File: config.mk
export PLATFORM = ihp-sg13g2
export DESIGN_NAME = serial_adder
export DESIGN_NICKNAME = d
export VERILOG_FILES = /design/src/rtl/serial_adder.sv
export SDC_FILE = /design/constraint.sdc
export NUM_CORES = 1
export LEC_CHECK = 0
export BUFFER_PORTS_ARGS = -buffer_cell sg13g2_buf_2
export CAP_MARGIN = 0
export CORE_ASPECT_RATIO = 0.9
export CORE_UTILIZATION = 30
export CTS_CLUSTER_SIZE = 6
export DETAILED_ROUTE_END_ITERATION = 12
export MAX_ROUTING_LAYER = Metal4
export SLEW_MARGIN = 0
export SYNTH_ARGS = -nofsm -noshare
export SYNTH_HDL_FRONTEND = slang
export SYNTH_SLANG_ARGS = --single-unit
File: constraint.sdc
create_clock -name clk -period 1 [get_ports clk]
set_input_delay 0.05 -clock clk [delete_from_list [all_inputs] [get_ports clk]]
set_output_delay 0.05 -clock clk [all_outputs]
set_load 0.01 [all_outputs]
File: src/rtl/serial_adder.sv
// Bit-serial adder: operands are captured on an accepted start, added one bit
// per clock from the LSB, and the completed sum/carry are published together.
module serial_adder #(
  parameter int WIDTH = 8
) (
  input  logic             clk,
  input  logic             rst,
  input  logic             start,
  input  logic [WIDTH-1:0] a,
  input  logic [WIDTH-1:0] b,
  output logic             busy,
  output logic             done,
  output logic [WIDTH-1:0] sum,
  output logic             cout
);

  localparam int CW = $clog2(WIDTH);
  localparam logic [CW-1:0] LAST_BIT = CW'(WIDTH - 1);

  typedef enum logic [1:0] {IDLE, RUN, DONE} state_t;

  state_t           state_reg, state_next;
  logic [WIDTH-1:0] a_sh_reg, a_sh_next;
  logic [WIDTH-1:0] b_sh_reg, b_sh_next;
  logic [WIDTH-1:0] res_reg, res_next;
  logic [WIDTH-1:0] sum_reg, sum_next;
  logic [CW-1:0]    cnt_reg, cnt_next;
  logic             carry_reg, carry_next;
  logic             cout_reg, cout_next;
  logic             busy_reg, done_reg;

  logic bit_sum, bit_carry;

  assign bit_sum   = a_sh_reg[0] ^ b_sh_reg[0] ^ carry_reg;
  assign bit_carry = (a_sh_reg[0] & b_sh_reg[0]) | (a_sh_reg[0] & carry_reg) |
                     (b_sh_reg[0] & carry_reg);

  always_comb begin
    state_next = state_reg;
    a_sh_next  = a_sh_reg;
    b_sh_next  = b_sh_reg;
    res_next   = res_reg;
    sum_next   = sum_reg;
    cnt_next   = cnt_reg;
    carry_next = carry_reg;
    cout_next  = cout_reg;
    case (state_reg)
      IDLE, DONE: begin
        if (start) begin
          a_sh_next  = a;
          b_sh_next  = b;
          carry_next = 1'b0;
          cnt_next   = '0;
          state_next = RUN;
        end else begin
          state_next = IDLE;
        end
      end
      RUN: begin
        // result enters at the MSB so bit i lands at position i after WIDTH shifts
        res_next   = {bit_sum, res_reg[WIDTH-1:1]};
        a_sh_next  = a_sh_reg >> 1;
        b_sh_next  = b_sh_reg >> 1;
        carry_next = bit_carry;
        cnt_next   = cnt_reg + CW'(1);
        if (cnt_reg == LAST_BIT) begin
          sum_next   = {bit_sum, res_reg[WIDTH-1:1]};
          cout_next  = bit_carry;
          state_next = DONE;
        end
      end
      default: state_next = IDLE;
    endcase
  end

  always_ff @(posedge clk) begin
    if (rst) begin
      state_reg <= IDLE;
      a_sh_reg  <= '0;
      b_sh_reg  <= '0;
      res_reg   <= '0;
      sum_reg   <= '0;
      cnt_reg   <= '0;
      carry_reg <= 1'b0;
      cout_reg  <= 1'b0;
      busy_reg  <= 1'b0;
      done_reg  <= 1'b0;
    end else begin
      state_reg <= state_next;
      a_sh_reg  <= a_sh_next;
      b_sh_reg  <= b_sh_next;
      res_reg   <= res_next;
      sum_reg   <= sum_next;
      cnt_reg   <= cnt_next;
      carry_reg <= carry_next;
      cout_reg  <= cout_next;
      busy_reg  <= (state_next == RUN);
      done_reg  <= (state_next == DONE);
    end
  end

  assign busy = busy_reg;
  assign done = done_reg;
  assign sum  = sum_reg;
  assign cout = cout_reg;

endmodule

---- After elaboration in Yosys (flattened, before gate mapping) ----
Index checks and enable logic that the tools add are counted.
storage, ports and cells
  bits in writable memories ............... 0
  ROM bits ................................ 0
  register bits after elaboration ......... 41
  memories kept ........................... 0
  logic and storage cells ................. 40
  bits of input ports ..................... 19
  bits in latches ......................... 0
  output and inout bits ................... 11
cells by class
  divide/modulo/power cells ............... 0
  $mul .................................... 0
  reduce and logical (&&, ||, !) cells .... 5
  multiplexer cells ....................... 11
  shifts and indexed selects .............. 0
  magnitude comparators ................... 0
  bitwise logic cells ..................... 7
  add/sub/neg operators ................... 1
  equal/unequal tests ..................... 6
operator list
  cell                                                             count
  8-bit one-hot mux with 2 select lines                            2
  8-bit 2-to-1 mux                                                 2
  3-bit one-hot mux with 2 select lines                            1
  2-bit by 1-bit == test with 1-bit output, second input constant  2
  2-bit == test, second input constant                             2
  2-bit one-hot mux with 2 select lines                            1
  2-bit AND reduction                                              2
  3-bit by 1-bit adder with 3-bit output, second input constant    1
  1-bit bitwise AND                                                3
  3-bit == test, second input constant                             1
  3-bit 2-to-1 mux                                                 1
  2-bit logical NOT                                                1
  1-bit 2-to-1 mux                                                 2
  2-bit 2-to-1 mux                                                 1
  2-bit != test, second input constant                             1
  1-bit OR                                                         2
  1-bit one-hot mux with 2 select lines                            1
  2-bit nonzero test                                               1
  2-bit OR reduction                                               1
  1-bit XOR                                                        2

---- Longest topological paths before layout ----
Gate-level depths: netlist of the first run.
  word-level depth ........................ 4
  mapped depth ............................ 6
  mapped depth without buffers ............ 4

---- Worst setup path after synthesis of the first run ----
OpenSTA, ideal clock, no wires.
  path type ............................... register -> register
  start point ............................. register busy (netlist name)
  end point ............................... register cnt_reg[2]
  path buffers ............................ 1
  arrival time ............................ 0.698 ns
  cell stages (with the launch flop) ...... 6
  slack ................................... 0.172 ns
  setup time .............................. 0.130 ns
  clock period less this slack ............ 0.828 ns
  data required time ...................... 0.870 ns
  path through ............................ dfrbpq_1 -> nor2b_2 -> buf_8 -> nand3_1 -> xor2_1 -> nor3_1
RTL lines
  item                    line  RTL
  end signal: assignment  94    cnt_reg <= cnt_next;
  end: declaration        27    logic [CW-1:0] cnt_reg, cnt_next;

---- Final worst setup path of the first run ----
  start point ............................. register state_reg[1]
  end point ............................... register b_sh_reg[3]
between the ends
  word-level cells in the longest chain between the ends .. 4
  elaborated cells on any way between the ends .. 8
  classes of those cells .................. eq/ne: 3; mux: 1; reduce/logical: 4
ends and longest elaborated chain
  item                                                                  line  RTL
  start: declaration                                                    22    state_t state_reg, state_next;
  start signal: assignment                                              89    state_reg <= state_next;
  2-bit == test / 2-bit logical NOT (equally long branches)             47    case (state_reg)
  2-bit OR reduction                                                    47
  2-bit != test (no line) / 2-bit nonzero test (equally long branches)  -
  2-bit AND reduction (no line)                                         -
  end signal: assignment                                                91    b_sh_reg <= b_sh_next;
  end: declaration                                                      24    logic [WIDTH-1:0] b_sh_reg, b_sh_next;
Parallel ways exist; a longest one is shown, timed or not.
A chain may end at the register's enable or synchronous reset.

==> results of run 1 <==
-- worst max-delay path by stage --
stage             endpoint  slack (ps)
2_1_floorplan   cnt_reg[2]         170
3_3_place_gp   b_sh_reg[4]          70
5_1_grt        a_sh_reg[6]          10
3_5_place_dp   b_sh_reg[3]          20
4_1_cts        b_sh_reg[3]           5
6_report       b_sh_reg[3]         100
-- power breakdown --
part / total [mW] / internal (mW) / switching [mW]
sequential: 2.17 / 2.14 / 0.0279
clock: 0.685 / 0.336 / 0.349
combinational: 0.293 / 0.143 / 0.150
-- metal layers --
layer   share of wire, %  global-route usage (%)
Metal3                44                   7.013
Metal4              0.29                       0
Metal5                 0                       -
Metal2                56                   10.66
-- logic make-up (layout without fill, tap and decap cells) --
kind of cell / Yosys count / count (layout) / synth area share [%]
AND/OR/NAND/NOR: 94 / 94 / 23.43
flip-flops: 38 / 38 / 55.02
AO/OA/AOI/OAI: 23 / 23 / 6.324
multiplexers: 14 / 14 / 7.882
buffers and inverters: 13 / 64 / 5.845
XOR/XNOR: 3 / 3 / 1.287
other: 1 / 38 / 0.2145
-- stage by stage --
step	setup WS, ps	cells
3_5_place_dp	21.23	260
5_1_grt	13.17	274
2_1_floorplan	172.3	223
3_3_place_gp	67.24	260
6_report	99.69	274
4_1_cts	4.666	272
-- final cells by class --
cell class | count | area, µm²
Clock inverter | 2 | 10.89
Fill cell | 715 | 6849
Tie cell | 38 | 275.8
Multi-Input combinational cell | 134 | 1323
Timing Repair Buffer | 53 | 491.7
Sequential cell | 38 | 1863
Clock buffer | 9 | 130.6
-- synth_stat cells --
cell type	n
nand3b_1	1
nand3_1	2
mux2_2	7
mux2_1	7
xor2_1	1
o21ai_1	2
nor2_2	2
nand2_1	32
nor2b_2	2
dfrbpq_1	38
tiehi	1
a22oi_1	3
xnor2_1	2
nand2b_1	1
nor3_2	7
buf_1	3
buf_4	1
buf_2	5
or2_1	1
a21oi_1	18
buf_16	1
buf_8	3
nor2_1	37
nor3_1	9
-- timing repair --
action | 4_1_cts | 5_1_grt
hold endpoints to repair | 1 | 0
setup buffers | 0 | 2
endpoints found under the setup margin | 0 | 20
resized for setup | 0 | 4
hold buffers | 1 | 0
-- worst max-delay path, cell delays in order, from the launching register on --
cell,delay (ps)
dfrbpq_1,210
nand2b_2,130
buf_2,130
buf_2,140
nor2_1,50
nor3_1,110
==> metrics.txt, run 1 <==
H-tree levels 3; Slew Limit Fails 0; total gr overflow 0; via/cell ratio between 4 and 5; clock latency on the worst-skew pair about 220 ps; flops & latches, synth 38; Pleak ~440 nW; commonest non-fill, non-tap cell in the layout tiehi; design area around 4100 µm²; TritonCTS clock tree done; status completed; Area growth, synth to finish 21.02%; Detailed Place HPWL about 4.4 mm; # DRC 0; Max FO, Critical Path 7; GP Congestion 0.6155; Worst Skew 4.404 ps; GRT Total Usage under 10%; drt first pass iters 4; Hold Startpoint a[7]; Arr. time, crit path 990 ps; Mean Syn Cell Area 18.19 µm²; Worst R2R Path Depth 5; PortBufs 29; WL Metal4 ~17 µm; diode count 0; max-fanout violation count 0; Initial Util just over 30%; Synth area leader dfrbpq_1; PwrDens slightly below 800 nW/µm²; Power, Total about 3.1 mW; count of final hold-check violations 0; unrepaired setup endpoints after global routing false; # Taps 0; synth warn 1; top-area cell type share of the netlist area a little under three fifths; max-cap violation count 0; Metal2 WL around 3.2 mm; mapped cell area between 3000 and 4000 µm²; total wire length just under 6 mm; drt wl/cell 21.09 µm; Area contributors post-synth dfrbpq_1, nor2_1, nand2_1; Die Span Y approximately 140 µm; crit share post-route around 90%; largest net degree at the start of global routing 9; die footprint 19950 µm²; routed vias between 1k and 1.5k; min cycle time layout around 900 ps; core outline area 10940 µm²; Crit Path Category flip-flop to flip-flop; initial DRC count 55; Distinct cells, synth 24; origin of the worst setup path state_reg[1]; Finished Core Util a little under two fifths; initial antenna violation count 0; worst min-delay path category input pin to flip-flop; flop-to-flop setup slack between 90 and 100 ps; Slew Limit Headroom between 90 and 100%; WP data required 1090 ps; number of global-route vias before repair between 1k and 1.5k; # rows 26; CTS sink count 38; most frequent cells in the layout tiehi, nor2_1, dfrbpq_1; hold path cells 3; cts bufs inserted 9; Worst R2R Start state_reg[1]; Placement Cell Area approximately 3900 µm²; Seq/Total Area, Yosys 55.02%; IO Count 30; wire length of the first global-routing pass around 9.3 mm; Die W between 100 and 150 µm; Final Setup Violations 0; WHS Endpoint a_sh_reg[7]; Clock transition at path regs around 40 ps; Cells after Synth about 190; Worst Tran Pin Value between 200 and 250 ps; share of cells above drive strength 1 about a quarter; CP startpoint kind flip-flop; crit end category flip-flop; setup tns final 0 ps; max frequency 1.111 GHz; clk root buf buf_4; Crit Reg-Reg Endpoint b_sh_reg[3]; Metal3 Routed Length between 2 and 3 mm; antenna-violating nets left 0; Max VDD drop 7.058 mV; CTS Buffer Depth 2; Min Hold Slack approximately 24 ps; nets@finish roughly 290
Note: power is estimated with default switching activity, not from simulation.
==> inputs of run 2 (changes only) <==
Settings changed: CELL_PAD_IN_SITES_DETAIL_PLACEMENT set to 1, CELL_PAD_IN_SITES_GLOBAL_PLACEMENT set to 2, PLACE_DENSITY_LB_ADDON set to 0.1.
==> run 2 against run 1 <==
  * Count of clock-buffer cells in the layout did not move
  * Flip-flop and latch count did not move
  * Critical endpoint is now cout
  * First-iteration DRC count rose by 5.5%
  * Critical path type unchanged
==> metrics.txt, run 2 (synthesis gave the netlist of run 1 again) <==
status completed; Worst Skew 4.826 ps (+0.4227 ps); Crit path max-delay family simple AND/OR/NAND/NOR gates; Buf/Inv on CP 1 (-1); H-tree levels 3 (unchanged); Min Hold Slack 2.381 ps (-21.89 ps); wire length of the first global-routing pass 9.842 mm (+5.6%); diode count 0 (unchanged); Area growth, synth to finish 20.11%; Pint 2.612 mW (-0.28%); share of cells above drive strength 1 23.53% (-0.92 points); max-cap violation count 0 (unchanged); Arr. time, crit path 1000 ps (about the same); setup tns final 0 ps (unchanged); total gr overflow 0 (unchanged); drt wl/cell 22.20 µm (+5.2%); initial DRC count 58 (+5.5%); clock latency on the worst-skew pair 230 ps (about the same); Clock transition at path regs 40 ps (about the same); total wire length 6.038 mm (+4.5%); clk root buf buf_4; die footprint 19950 µm² (unchanged); Max FO, Critical Path 8 (+1); Slew Limit Headroom 92.71% (+1.5 points); clock power share 21.9% (about the same); Final Setup Violations 0 (unchanged); most frequent cells in the layout dfrbpq_1, tiehi, nor2_1; dpl ws 79.81 ps (+58.58 ps); sw frac 16.88% (+0.14 points); Die W 147.0 µm (unchanged); post-route setup slack 110.6 ps (+10.91 ps); Pleak 423.1 nW (-4.4%); routed vias 1376 (+1.9%); # rows 26 (unchanged); crit share post-route 88.94% (-1.1 points); Flop pwr share 69.0% (about the same); CTS sink count 38 (unchanged); # Taps 0 (unchanged); crit path cell chain nand3_1 > or2_1 > buf_4 > nor2_1 > nor3_2; Metal2 WL 3.182 mm (-2.0%); Crit Path Category flip-flop to flip-flop; cts bufs inserted 9 (unchanged); placed cell count 258 (-0.77%); max-fanout violation count 0 (unchanged); initial antenna violation count 0 (unchanged); slowest stage delay, CP 210 ps (about the same); PwrDens 773.3 nW/µm² (+0.64%); TritonCTS clock tree done; Final Non-Filler Cells 272 (-0.73%); design area 4064 µm² (-0.75%); Logic pwr share 9.1% (-0.2 points); core outline area 10940 µm² (unchanged); drt first pass iters 3 (-1); number of global-route vias before repair 1604 (+10%); crit end category flip-flop; WP data required 1110 ps (+20 ps); Placement Cell Area 3896 µm² (unchanged); FILL cells 788 (+10%); largest net degree at the start of global routing 9 (unchanged); NetSw 0.5305 mW (+0.69%); CP startpoint kind flip-flop; Initial Util 30.92% (unchanged); IO Count 30 (unchanged); max frequency 1.124 GHz (+1.2%); unrepaired setup endpoints after global routing false; via/cell ratio 5.059 (+2.7%); worst min-delay path category input pin to flip-flop; Worst Tran Pin Value 182.8 ps (-36.65 ps); Max VDD drop 6.540 mV (-7.3%); CTS Buffer Depth 2 (unchanged); GRT Total Usage 6.377% (+0.36 points); Die Span Y 135.8 µm (unchanged); PortBufs 29 (unchanged); Detailed Place HPWL 4.665 mm (+5.6%); GP Congestion 0.5712 (-7.2%); # DRC 0 (unchanged); Metal3 Routed Length 2.855 mm (+13%); Slew Limit Fails 0 (unchanged); min cycle time layout 889.4 ps (-10.91 ps); nets@finish 291 (-0.68%); antenna-violating nets left 0 (unchanged); slowest CP cell dfrbpq_1; count of final hold-check violations 0 (unchanged); WL Metal4 0 µm (-100%)
==> run 2: cell count changes in the layout (fill, tap and decap cells not counted), sizes merged <==
cell and delta:
dlygate4sd3 -1, buf -1
==> run 2: path summary, 6_finish.rpt <==
check | cells past startpoint | startpoint | slack [ps] | to
worst max-delay path | 5 | cnt_reg[1] | 110 | cout
worst min-delay path | 2 | rst | 2 | a_sh_reg[7]
worst max register to register | 5 | cnt_reg[1] | 110 | cout
worst min register to register | 2 | sum[7] | 300 | sum[7]
==> run 2: layout make-up <==
class | instances | area (µm²) | share of cell area [%]
tie cells | 38 | 275.8 | 6.786
multi-input cells | 134 | 1317 | 32.41
clock buffers | 9 | 130.6 | 3.214
repair buffers | 51 | 468.1 | 11.52
flip-flops and latches | 38 | 1862 | 45.80
clock inverters | 2 | 10.89 | 0.2679
==> run 2: stage by stage <==
step	utilization, %	total power [mW]
finish	37.14	3.143
global route	37.14	3.290
CTS	36.89	3.175
detailed placement	35.59	2.477
global placement	35.59	2.478
floorplan	-	2.412
==> run 2: power by group through the flow <==
stage / clock network (mW) / registers (mW) / logic [mW]
2_1_floorplan: 0 / 2.18 / 0.228
3_3_place_gp: 0 / 2.20 / 0.282
3_5_place_dp: 0 / 2.20 / 0.282
4_1_cts: 0.722 / 2.17 / 0.284
5_1_grt: 0.793 / 2.17 / 0.324
6_report: 0.689 / 2.17 / 0.285
==> run 2: layer usage <==
metal   GRT usage (%)  vias to the layer above  share of wire [%]
Metal5              -                        -                  0
Metal1              -                      784                  -
Metal3          7.806                        0                 47
Metal4              0                        0                  0
Metal2          10.81                      592                 53
==> run 2: worst register-to-register path: stages, from the launching register on <==
cell	delay, ps
dfrbpq_1	210
nand3_1	150
or2_1	170
buf_4	110
nor2_1	80
nor3_2	40
==> run 2: timing repair <==
action                                  4_1_cts  5_1_grt
setup buffers                                 0        3
endpoints found under the setup margin        0        5
hold buffers                                  0        0
gates resized for setup                       0        1
==> inputs of run 3 (changes only) <==
Settings changed: CORE_ASPECT_RATIO 0.9 to not set, HOLD_SLACK_MARGIN set to 0.03.
==> run 3 against run 2 <==
  * Register-to-register slack worse by 50 ps
  * Final cell count up 2.2%
  * Clock skew fell by 1.3 ps
  * Count of clock-buffer cells in the layout is the same
  * Sequential share of layout area fell by 1.1 points
  * Flip-flop and latch count unchanged
  * Routed wire length up 1.6%
  * Critical path type unchanged
  * Sequential power barely moved
==> metrics.txt, run 3 (synthesis gave the netlist of run 1 again) <==
clock latency on the worst-skew pair 230 ps (about the same); Final Setup Violations 0 (unchanged); total wire length 6.135 mm (+1.6%); Detailed Place HPWL 4.747 mm (+1.8%); most frequent cells in the layout dfrbpq_1, tiehi, nor2_1; Hold Startpoint b[4]; area of the multi-input gates 1323 µm² (+0.41%); crit share post-route 93.62% (+4.7 points); count of final hold-check violations 0 (unchanged); hold path cells 4 (+2); Pleak 406.9 nW (-3.8%); TritonCTS clock tree done; nets@finish 297 (+2.1%); total gr overflow 0 (unchanged); Max VDD drop 6.976 mV (+6.7%); crit end category flip-flop; initial DRC count 40 (-31%); flop-to-flop setup slack 60 ps (-50 ps); CTS sink count 38 (unchanged); Worst R2R Path Depth 4 (-1); max frequency 1.068 GHz (-5.0%); CTS Buffer Depth 2 (unchanged); # DRC 0 (unchanged); Die W 141.2 µm (-3.9%); antenna-violating nets left 0 (unchanged); Die Span Y 141.2 µm (+4.0%); # rows 27 (+3.8%); FILL cells 775 (-1.6%); Max FO, Critical Path 8 (unchanged); Sequential Area 1862 µm² (unchanged); Area growth, synth to finish 22.95%; CP startpoint kind flip-flop; Clock transition at path regs 40 ps (about the same); Worst R2R Start busy; placed cell count 260 (+0.78%); diode count 0 (unchanged); H-tree levels 3 (unchanged); post-route setup slack 63.83 ps (-46.77 ps); IO Count 30 (unchanged); GRT Total Usage 6.278% (-0.099 points); cts bufs inserted 9 (unchanged); Initial Util 31.40% (+0.48 points); Worst Tran Pin Value 188.0 ps (+5.189 ps); # Taps 0 (unchanged); largest net degree at the start of global routing 9 (unchanged); min cycle time layout 936.2 ps (+46.77 ps); routed vias 1407 (+2.3%); share of cells above drive strength 1 22.66% (-0.87 points); via/cell ratio 5.061 (about the same); Crit Path Category flip-flop to flip-flop; initial antenna violation count 0 (unchanged); max-cap violation count 0 (unchanged); Slew Limit Fails 0 (unchanged); drt first pass iters 3 (unchanged); die footprint 19940 µm² (about the same); PortBufs 29 (unchanged); max-fanout violation count 0 (unchanged); number of global-route vias before repair 1558 (-2.9%); drt wl/cell 22.07 µm (-0.59%); Crit Reg-Reg Endpoint cnt_reg[2]; GP Congestion 0.5836 (+2.2%); Arr. time, crit path 1030 ps (+30 ps); worst min-delay path category input pin to flip-flop; WHS Endpoint b_sh_reg[4]; PwrDens 760.4 nW/µm² (-1.7%); Slew Limit Headroom 92.50% (-0.21 points); unrepaired setup endpoints after global routing true; core outline area 10780 µm² (-1.5%); status completed; wire length of the first global-routing pass 9.676 mm (-1.7%); Final Non-Filler Cells 278 (+2.2%); dpl ws 39.09 ps (-40.72 ps); clk root buf buf_4; Worst Skew 3.527 ps (-1.299 ps); WP data required 1090 ps (-20 ps)
[run 3: cell types whose count changed in the layout (fill, tap and decap cells not counted)]
cell	delta
nand2b_2	+1
buf_1	+5
nand2b_1	-1
buf_8	+2
dlygate4sd3_1	+3
buf_2	-3
buf_4	-1
[run 3: metal layers]
layer	wire [µm]	global-route usage, %	vias up
Metal1	-	-	793
Metal2	3237	10.63	614
Metal3	2897	7.752	0
Metal4	0	0	0
Metal5	0	-	-
[run 3: worst max path at each step]
| stage | startpoint | endpoint | slack (ps) | depth (start not counted) |
|---|---|---|---|---|
| after floorplan | busy | cnt_reg[2] | 170 | 5 |
| final | busy | cnt_reg[2] | 60 | 4 |
| after CTS | busy | cnt_reg[2] | 30 | 4 |
| after detailed placement | busy | cnt_reg[2] | 40 | 4 |
| after global routing | busy | cnt_reg[2] | -40 | 4 |
| after global placement | busy | b_sh_reg[6] | 60 | 5 |
[run 3: area by class of cell]
class | count | share of cell area (%)
Clock inverter | 2 | 0.2617
Tie cell | 38 | 6.629
Timing Repair Buffer | 57 | 13.43
Multi-Input combinational cell | 134 | 31.79
Clock buffer | 9 | 3.140
Sequential cell | 38 | 44.74
[run 3: stage by stage]
step | cell area, µm² | setup TNS, ps | hold slack, ps | utilization [%] | power (mW)
floorplan | 3652 | 0 | 178.4 | - | 2.412
global placement | 3930 | 0 | 252.2 | 36.46 | 2.486
detailed placement | 3930 | 0 | 249.8 | 36.46 | 2.486
CTS | 4121 | 0 | 101.9 | 38.23 | 3.203
global route | 4160 | -36.66 | 106.3 | 38.60 | 3.313
finish | 4160 | 0 | 113.6 | 38.60 | 3.164
[run 3: worst max-delay path, stage by stage (launching register included)]
cell      delay, ps
dfrbpq_1        230
nor2b_2         220
nand3_1         140
xor2_1          120
nor3_1          100
[run 3: what timing repair did]
| action | CTS | global route |
|---|---|---|
| setup buffers | 0 | 4 |
| endpoints found under the setup margin | 0 | 28 |
| hold buffers | 3 | 0 |
| resized for setup | 0 | 2 |
| hold endpoints to repair | 5 | 0 |
[run 3: power breakdown]
| group | internal [mW] | switching, mW |
|---|---|---|
| logic | 0.152 | 0.152 |
| clock network | 0.336 | 0.357 |
| registers | 2.14 | 0.0279 |
| total | 2.63 | 0.537 |
